### src/rtl/cpu_pkg.sv
// Shared fetch-stage types: word/address widths, fetch FSM states and the
// queue entry layout (address + instruction word).
package cpu_pkg;

    localparam int WIDTH    = 32;
    localparam int ADDRSIZE = 12;

    typedef enum logic [1:0] {
        IDLE  = 2'd0,
        FETCH = 2'd1,
        HALT  = 2'd2
    } fetch_state_t;

    typedef struct packed {
        logic [ADDRSIZE-1:0] pc;
        logic [WIDTH-1:0]    data;
    } ins_entry_t;

endpackage

### src/rtl/ins_fifo.sv
// DEPTH-entry instruction queue with synchronous clear; the head output holds
// the last presented entry while the queue is empty.
module ins_fifo
    import cpu_pkg::*;
#(
    parameter  int DEPTH = 4,
    localparam int PW    = $clog2(DEPTH),
    localparam int CW    = $clog2(DEPTH + 1)
) (
    input  logic          i_clk,
    input  logic          i_rst,
    input  logic          i_push,
    input  logic          i_pop,
    input  logic          i_clear,
    input  ins_entry_t    i_din,
    output ins_entry_t    o_head,
    output logic [CW-1:0] o_count
);

    ins_entry_t    r_mem [DEPTH];
    ins_entry_t    r_last;
    logic [PW-1:0] r_rd_ptr;
    logic [PW-1:0] r_wr_ptr;
    logic [CW-1:0] r_count;
    logic          w_empty;
    logic          w_pop;

    assign w_empty = (r_count == '0);
    assign w_pop   = i_pop & ~w_empty;
    assign o_head  = w_empty ? r_last : r_mem[r_rd_ptr];
    assign o_count = r_count;

    always_ff @(posedge i_clk) begin
        if (i_push && !i_clear) begin
            r_mem[r_wr_ptr] <= i_din;
        end
    end

    always_ff @(posedge i_clk or posedge i_rst) begin
        if (i_rst) begin
            r_last   <= '0;
            r_rd_ptr <= '0;
            r_wr_ptr <= '0;
            r_count  <= '0;
        end else begin
            if (!w_empty) begin
                r_last <= r_mem[r_rd_ptr];
            end
            if (i_clear) begin
                r_rd_ptr <= '0;
                r_wr_ptr <= '0;
                r_count  <= '0;
            end else begin
                if (i_push) begin
                    r_wr_ptr <= r_wr_ptr + PW'(1);
                end
                if (w_pop) begin
                    r_rd_ptr <= r_rd_ptr + PW'(1);
                end
                if (i_push && !w_pop) begin
                    r_count <= r_count + CW'(1);
                end else if (!i_push && w_pop) begin
                    r_count <= r_count - CW'(1);
                end
            end
        end
    end

`ifndef SYNTHESIS
    always_ff @(posedge i_clk) begin
        if (!i_rst) begin
            assert (!(i_push && !w_pop && !i_clear && r_count == CW'(DEPTH)))
                else $error("ins_fifo: push into full queue");
        end
    end
`endif

endmodule

### src/rtl/inst_prefetch_queue.sv
// Instruction prefetch stage: walks the fetch PC ahead of the core, buffers
// fetched words in ins_fifo, and flushes on branch redirect.
//
// state | meaning
// IDLE  | first cycle after reset, no fetch
// FETCH | issuing sequential fetches while the queue has room
// HALT  | fetching stopped, queue drains to the core
module inst_prefetch_queue
    import cpu_pkg::*;
#(
    parameter  int DEPTH = 4,
    localparam int CW    = $clog2(DEPTH + 1)
) (
    input  logic                i_clk,
    input  logic                i_rst,
    output logic                o_imem_req,
    output logic [ADDRSIZE-1:0] o_imem_addr,
    input  logic [WIDTH-1:0]    i_imem_data,
    output logic                o_ins_valid,
    output logic [WIDTH-1:0]    o_ins_data,
    output logic [ADDRSIZE-1:0] o_ins_pc,
    input  logic                i_ins_ready,
    input  logic                i_redirect,
    input  logic [ADDRSIZE-1:0] i_redirect_addr,
    input  logic                i_halt,
    output logic [CW-1:0]       o_count
);

    fetch_state_t        r_state;
    logic [ADDRSIZE-1:0] r_pc;
    logic [ADDRSIZE-1:0] r_req_pc;
    logic                r_inflight;
    logic                w_req;
    logic                w_push;
    logic                w_pop;
    logic [CW:0]         w_occ;
    logic [CW-1:0]       w_count;
    ins_entry_t          w_din;
    ins_entry_t          w_head;

    // Occupancy includes the outstanding response so the queue can never overflow.
    assign w_occ  = {1'b0, w_count} + {{CW{1'b0}}, r_inflight};
    assign w_req  = (r_state == FETCH) & ~i_halt & ~i_redirect & (w_occ < (CW+1)'(DEPTH));
    assign w_push = r_inflight & ~i_redirect;
    assign w_pop  = o_ins_valid & i_ins_ready;
    assign w_din  = {r_req_pc, i_imem_data};

    always_ff @(posedge i_clk or posedge i_rst) begin
        if (i_rst) begin
            r_state    <= IDLE;
            r_pc       <= '0;
            r_req_pc   <= '0;
            r_inflight <= 1'b0;
        end else begin
            r_inflight <= w_req;
            case (r_state)
                IDLE:    r_state <= FETCH;
                FETCH:   if (i_halt) r_state <= HALT;
                HALT:    if (!i_halt) r_state <= FETCH;
                default: r_state <= IDLE;
            endcase
            if (i_redirect) begin
                r_pc <= i_redirect_addr;
            end else if (w_req) begin
                r_pc     <= r_pc + ADDRSIZE'(1);
                r_req_pc <= r_pc;
            end
        end
    end

    ins_fifo #(.DEPTH(DEPTH)) u_fifo (
        .i_clk   (i_clk),
        .i_rst   (i_rst),
        .i_push  (w_push),
        .i_pop   (w_pop),
        .i_clear (i_redirect),
        .i_din   (w_din),
        .o_head  (w_head),
        .o_count (w_count)
    );

    assign o_imem_req  = w_req;
    assign o_imem_addr = r_pc;
    assign o_ins_valid = (w_count != '0);
    assign o_ins_data  = w_head.data;
    assign o_ins_pc    = w_head.pc;
    assign o_count     = w_count;

endmodule

### config.mk
export PLATFORM = asap7
export DESIGN_NAME = inst_prefetch_queue
export DESIGN_NICKNAME = d
export VERILOG_FILES = /design/src/rtl/cpu_pkg.sv /design/src/rtl/ins_fifo.sv /design/src/rtl/inst_prefetch_queue.sv
export SDC_FILE = /design/constraint.sdc
export NUM_CORES = 1
export LEC_CHECK = 0
export BUFFER_PORTS_ARGS = -buffer_cell BUFx4_ASAP7_75t_R
export CAP_MARGIN = 10
export CORE_MARGIN = 1
export CORE_UTILIZATION = 51
export CORNER = WC
export CTS_BUF_LIST = BUFx8_ASAP7_75t_R
export DETAILED_ROUTE_END_ITERATION = 7
export PLACE_DENSITY = 0.84
export SYNTH_ARGS = -nofsm -noshare
export SYNTH_HDL_FRONTEND = slang
export SYNTH_SLANG_ARGS = --single-unit
### constraint.sdc
# times in ps, capacitances in fF
create_clock -name i_clk -period 380 [get_ports i_clk]
set_clock_uncertainty 10 [all_clocks]
set_input_delay 38 -clock i_clk [delete_from_list [all_inputs] [get_ports i_clk]]
set_output_delay 38 -clock i_clk [all_outputs]
set_load 1 [all_outputs]
==> results of run 1 <==
-- state kept, by name, summed over array words and instances (netlist names) --
| signal | count |
|---|---|
| r_inflight | 1 |
| u_fifo.r_rd_ptr | 2 |
| r_state | 2 |
| u_fifo.o_count | 3 |
| u_fifo.r_wr_ptr | 2 |
| r_req_pc | 12 |
| u_fifo.r_last | 44 |
| u_fifo.r_mem | 176 |
| o_imem_addr | 12 |
-- layout make-up --
| cell class | count | area share [%] |
|---|---|---|
| clock buffer | 38 | 2.97 |
| tie | 78 | 1.52 |
| sequential | 254 | 36.1 |
| inverter | 157 | 3.30 |
| timing repair buffer | 388 | 19.5 |
| multi-input combinational | 740 | 34.5 |
| clock inverter | 18 | 0.417 |
| tap | 132 | 1.72 |
-- metrics by stage --
stage               util (%)  worst slack, ps
finish                  69.7             -181
global route            69.7             -195
CTS                     64.7             -173
detailed placement      58.3            -44.2
global placement        58.3            -41.2
floorplan                  -            -23.6
-- critical path, stage by stage (launching register included) --
cell and delay (ps):
DFFASRHQNx1 88, BUFx6f 46, BUFx10 52, NAND2x1 19, OA211x2 55, OR3x1 49, OA21x2 33, BUFx4 43
-- layer usage --
metal	track usage [%]	vias up	share of wire, %
M1	-	4821	-
M2	24.6	7152	34
M3	22.8	1025	50
M4	2.09	135	13
M5	1.81	2	3.0
M6	0	2	0
M7	0	-	0.048
-- cells in the mapped netlist, types with 40 or more instances --
cell,count,share of area (%)
NOR2x1,69,3.6
NAND2x1,127,6.6
OA21x2,81,4.9
AND2x2,69,3.6
AO21x1,134,7.0
DFFASRHQNx1,78,18
OR3x1,54,2.8
DFFHQNx1,176,31
OA211x2,91,6.3
BUFx2,58,2.5
AND3x1,40,2.1
INVx1,152,4.0
-- repair_timing --
action                     CTS  global route
setup buffers               23            37
setup endpoints to repair  142           220
pin swaps                   16            33
resized for setup          108           223
hold buffers               105            16
hold endpoints to repair   177            16
cloned                       7            21
-- path summary, 6_finish.rpt --
kind / endpoint / depth (start not counted)
max in group asynchronous: u_fifo.r_last[38]$_DFF_PP0_ / 5
max: o_ins_data[15] / 7
min in group i_clk: u_fifo.r_mem[1][28]$_DFFE_PP_ / 4
min: u_fifo.r_last[13]$_DFF_PP0_ / 4
max reg2reg: r_req_pc[8]$_DFFE_PP0P_ / 8
min reg2reg: u_fifo.r_mem[0][41]$_DFFE_PP_ / 1
-- report_power, final --
part | total (µW) | internal, µW | switching [µW] | leakage [µW]
logic | 1030 | 613 | 412 | 2.42
clock network | 494 | 272 | 222 | 0.135
registers | 1070 | 926 | 140 | 0.716
total | 2590 | 1810 | 774 | 3.27
-- cell families after synthesis --
| group | after synthesis | synth area share (%) |
|---|---|---|
| AND/OR/NAND/NOR | 381 | 20.3 |
| AO/OA/AOI/OAI | 349 | 21.6 |
| flip-flops | 254 | 48.4 |
| buffers and inverters | 246 | 8.70 |
| adder cells (fa/ha/maj) | 1 | 0.0785 |
| XOR/XNOR | 9 | 0.872 |
| other | 1 | 0.0262 |
==> metrics.md, run 1 <==
| Metric | Value |
|---|---|
| Via density per instance | 7.28 |
| MaxCap Viol Count | 0 |
| Reg clk slew, reported paths | roughly 23 ps |
| Crit path kind | flop to output pin |
| Reg2reg setup slack | -63 ps |
| Worst skew pair latency | 122 ps |
| Clk buf depth | 3 |
| Unique cell type count in the Yosys netlist | 37 |
| Peak supply drop | 3.74 mV |
| IO Port Bufs | around 110 |
| CORE AREA | 321 µm² |
| First-pass GRT wire length | 5730 µm |
| Total power | about 2600 µW |
| Antenna-violating nets left | 0 |
| CP Launch Point | u_fifo.r_rd_ptr[0]$_DFFE_PP0P_ |
| Gpl congestion | 0.554 |
| Worst R2R Start | u_fifo.o_count[2]$_DFFE_PP0P_ |
| Endpoint type of the worst setup path | output pin |
| DRC viols | 0 |
| Die Span Y | 20.1 µm |
| M2 Routed Length | around 1400 µm |
| Cells after DPL | about 1600 |
| Pin count of the biggest net entering global routing | 37 |
| Setup TNS | -11017 ps |
| Vias in the first global route | 11492 |
| M3 wire len | approximately 2100 µm |
| Post-synth ARST share | 30.7% |
| Synth Register Bits | 254 |
| Pwr dens | 11600 nW/µm² |
| Initial DRC count | 321 |
| DP Area | 187 µm² |
| Row cnt | 66 |
| Initial core utilization | 52.0% |
| Finished Cell Area | 224 µm² |
| Crit path required time | ~330 ps |
| Nets | 1698 |
| Via count | 13137 |
| Failing checks | negative setup slack |
| Die extent in x | just over 20 µm |
| Final WL | approximately 4200 µm |
| CTS HTree Levels | 1 |
| RSZ-0062 raised after global routing | true |
| YS warnings | 1 |
| Leakage | roughly 3.3 µW |
| Multi-input gate area | approximately 77 µm² |
| Synthesized area | 167 µm² |
| Slew Viols, Final | 0 |
| Fmax | 1.78 GHz |
| Commonest register cell after synthesis | DFFHQNx1 |
| # setup viols final | roughly 200 |
| Final worst slack | -181 ps |
| Arr. time, crit path | 513 ps |
| N_diodes | 0 |
| Dpl hpwl | 2290 µm |
| Sink Count | between 200 and 300 |
| Worst Path Max Fanout | 25 |
| CTS tree | built |
| M4 WL | 529 µm |
| Commonest non-fill, non-tap cells in the layout | DFFHQNx1, INVx1, BUFx2 |
| Count of boundary I/O pins | 110 |
| Die area | slightly above 400 µm² |
| Hold Fails Final Rpt | 0 |
| Seq/Total Area, Yosys | between 40% and 50% |
| Syn Area/Cell | 0.135 µm² |
| Most common cell after layout, fill and taps aside | DFFHQNx1 |
| GRT Residual Overflow | 0 |
| Worst slew pin tran | 144 ps |
| Post-layout min period | 561 ps |
| CTS root buffer | BUFx8 |
| Total track usage | 10.6% |
| Post-Syn Instances | 1241 |
| Final cell count without fillers | roughly 1800 |
| # fillers | 1252 |
| Fin crit share | 148% |
| Max_slew headroom | 55.0% |
| Wire per inst | 2.31 µm |
| Drt pass-1 iters | 4 |
| Fraction of final layout cells sized beyond drive strength 1 | 45.6% |
| Status | complete, but fails checks |
| Storage cell area | 80.9 µm² |
| Critical path launch point type | flop |
| Min-Delay Path Class | input pin to async pin |
| Cts bufs inserted | 30 |
| Hold slack | 1.59 ps |
| Area Overhead vs Synth | 34.0% |
No activity file was read; power rests on OpenSTA's default activity.
==> run 2: changes to the inputs <==
- SKIP_CTS_REPAIR_TIMING: unset -> 1
==> metrics.md, run 2 (synthesized netlist as in run 1, its figures left out) <==
| Metric | Value |
|---|---|
| Arr. time, crit path | 509 ps |
| Leakage | 3.10 µW |
| MaxCap Viol Count | 0 |
| Multi-input gate area | 75.8 µm² |
| Failing checks | negative setup slack |
| Antenna-violating nets left | 0 |
| # setup viols final | 176 |
| CTS tree | built |
| Die area | 404 µm² |
| Pwr dens | 12000 nW/µm² |
| Endpoint type of the worst setup path | output pin |
| CORE AREA | 321 µm² |
| Die extent in x | 20.1 µm |
| N_diodes | 0 |
| Final worst slack | -177 ps |
| Final WL | 4050 µm |
| CTS HTree Levels | 1 |
| Min-Delay Path Class | input pin to flop |
| Commonest non-fill, non-tap cells in the layout | DFFHQNx1, INVx1, BUFx2 |
| DP Area | roughly 190 µm² |
| Hold Fails Final Rpt | 0 |
| Reg clk slew, reported paths | 22 ps |
| Psw | 789 µW |
| R2R cell count | 8 |
| Crit path required time | 332 ps |
| Clk buf depth | 3 |
| Initial DRC count | 312 |
| Logic gate share of total power | 41.6% |
| Row cnt | 66 |
| Cell-internal power | approximately 1900 µW |
| Post-layout min period | 557 ps |
| Layer with the highest usage | M2 |
| CTS root buffer | BUFx8 |
| Finished Cell Area | 222 µm² |
| CP Launch Point | u_fifo.r_rd_ptr[0]$_DFFE_PP0P_ |
| Peak supply drop | a little under 4 mV |
| Fmax | 1.80 GHz |
| Max_slew headroom | 53.6% |
| # fillers | 1290 |
| Area Overhead vs Synth | 33.1% |
| Via density per instance | ~7.2 |
| Via count | 13008 |
| Wire per inst | 2.24 µm |
| IO Port Bufs | 109 |
| Biggest register | u_fifo.r_mem |
| Storage cell area | roughly 81 µm² |
| Status | complete, but fails checks |
| Fin crit share | 146% |
| Die Span Y | 20.1 µm |
| Vias in the first global route | 10698 |
| Worst slew pin tran | 148 ps |
| Gpl congestion | approximately 0.55 |
| Hold EP | u_fifo.r_mem[1][8]$_DFFE_PP_ |
| Hold slack | 2.26 ps |
| Seq pwr share | 39.9% |
| Total track usage | 9.70% |
| Count of boundary I/O pins | 110 |
| Dpl hpwl | between 2000 and 2500 µm |
| Fraction of final layout cells sized beyond drive strength 1 | about 46% |
| Initial core utilization | 52.0% |
| FF-to-FF End | r_req_pc[5]$_DFFE_PP0P_ |
| Worst R2R Start | u_fifo.o_count[0]$_DFFE_PP0P_ |
| Leading registers by flop count | u_fifo.r_mem: 176 flops, u_fifo.r_last: 44 flops |
| Drt pass-1 iters | 6 |
| Nets | between 1500 and 2000 |
| Sw Ratio | 29.6% |
| Max reg flops | 176 |
| Slew Viols, Final | 0 |
| Hold wc startpoint | i_imem_data[8] |
| Clock network fraction of design power | 18.5% |
| Worst skew pair latency | around 120 ps |
| Sink Count | 254 |
| Most common cell after layout, fill and taps aside | DFFHQNx1 |
| Critical path launch point type | flop |
| Crit path kind | flop to output pin |
| RSZ-0062 raised after global routing | true |
| M4 usage | 2.15% |
| First-pass GRT wire length | 5260 µm |
| Final Util | ~69% |
| Cts bufs inserted | 30 |
| DRC viols | 0 |
| Worst Path Max Fanout | 8 |
| GRT Residual Overflow | 0 |
| Worst hold stages | 4 |
| Reg2reg setup slack | -39 ps |
| Pin count of the biggest net entering global routing | 37 |
| GR Util M3 | between 20% and 30% |
| Grt M2 use | 23.1% |
## run 2: final cells by class
type                            instances  share of cell area (%)
Tie cell                               78                    1.53
Clock buffer                           38                    2.99
Timing Repair Buffer                  388                    19.7
Multi-Input combinational cell        740                    34.1
Tap cell                              132                    1.73
Inverter                              157                    3.26
Clock inverter                         18                   0.419
Sequential cell                       254                    36.4
## run 2: how the worst max path moves through the flow
| stage | to | slack [ps] |
|---|---|---|
| after floorplan | o_imem_addr[0]$_DFFE_PP0P_ | -24 |
| after global placement | o_ins_pc[0] | -41 |
| after detailed placement | o_ins_pc[0] | -44 |
| after CTS | o_ins_pc[0] | -175 |
| after global routing | o_ins_data[6] | -193 |
| final | o_ins_pc[0] | -177 |
## run 2: power groups by stage
| stage | sequential [µW] | clock, µW | combinational [µW] |
|---|---|---|---|
| floorplan | 1050 | 0 | 643 |
| global placement | 1060 | 0 | 864 |
| detailed placement | 1060 | 0 | 875 |
| CTS | 1050 | 491 | 880 |
| global route | 1080 | 512 | 1160 |
| finish | 1070 | 493 | 1110 |
## run 2: routing by layer
| layer | wire length [µm] | vias to the layer above |
|---|---|---|
| M1 | - | 4819 |
| M4 | 490 | 128 |
| M2 | 1380 | 7084 |
| M6 | 4 | 2 |
| M7 | 3 | - |
| M5 | 102 | 3 |
| M3 | 2070 | 972 |
## run 2: critical path: stages, from the launching register on
cell and delay [ps]:
DFFASRHQNx1 89, BUFx6f 41, BUFx12f 33, BUFx12f 29
NAND2x1 13, OA211x2 54, OR3x1 53, OA21x2 33
BUFx4 40
## run 2: stage by stage
step | setup slack, ps | instances | setup TNS (ps) | power [µW]
2_1_floorplan | -23.6 | 1318 | -438 | 1690
3_3_place_gp | -41.2 | 1554 | -1693 | 1930
3_5_place_dp | -44.2 | 1554 | -1898 | 1940
4_1_cts | -175 | 1610 | -8189 | 2420
5_1_grt | -193 | 1805 | -11808 | 2740
6_report | -177 | 1805 | -9631 | 2670
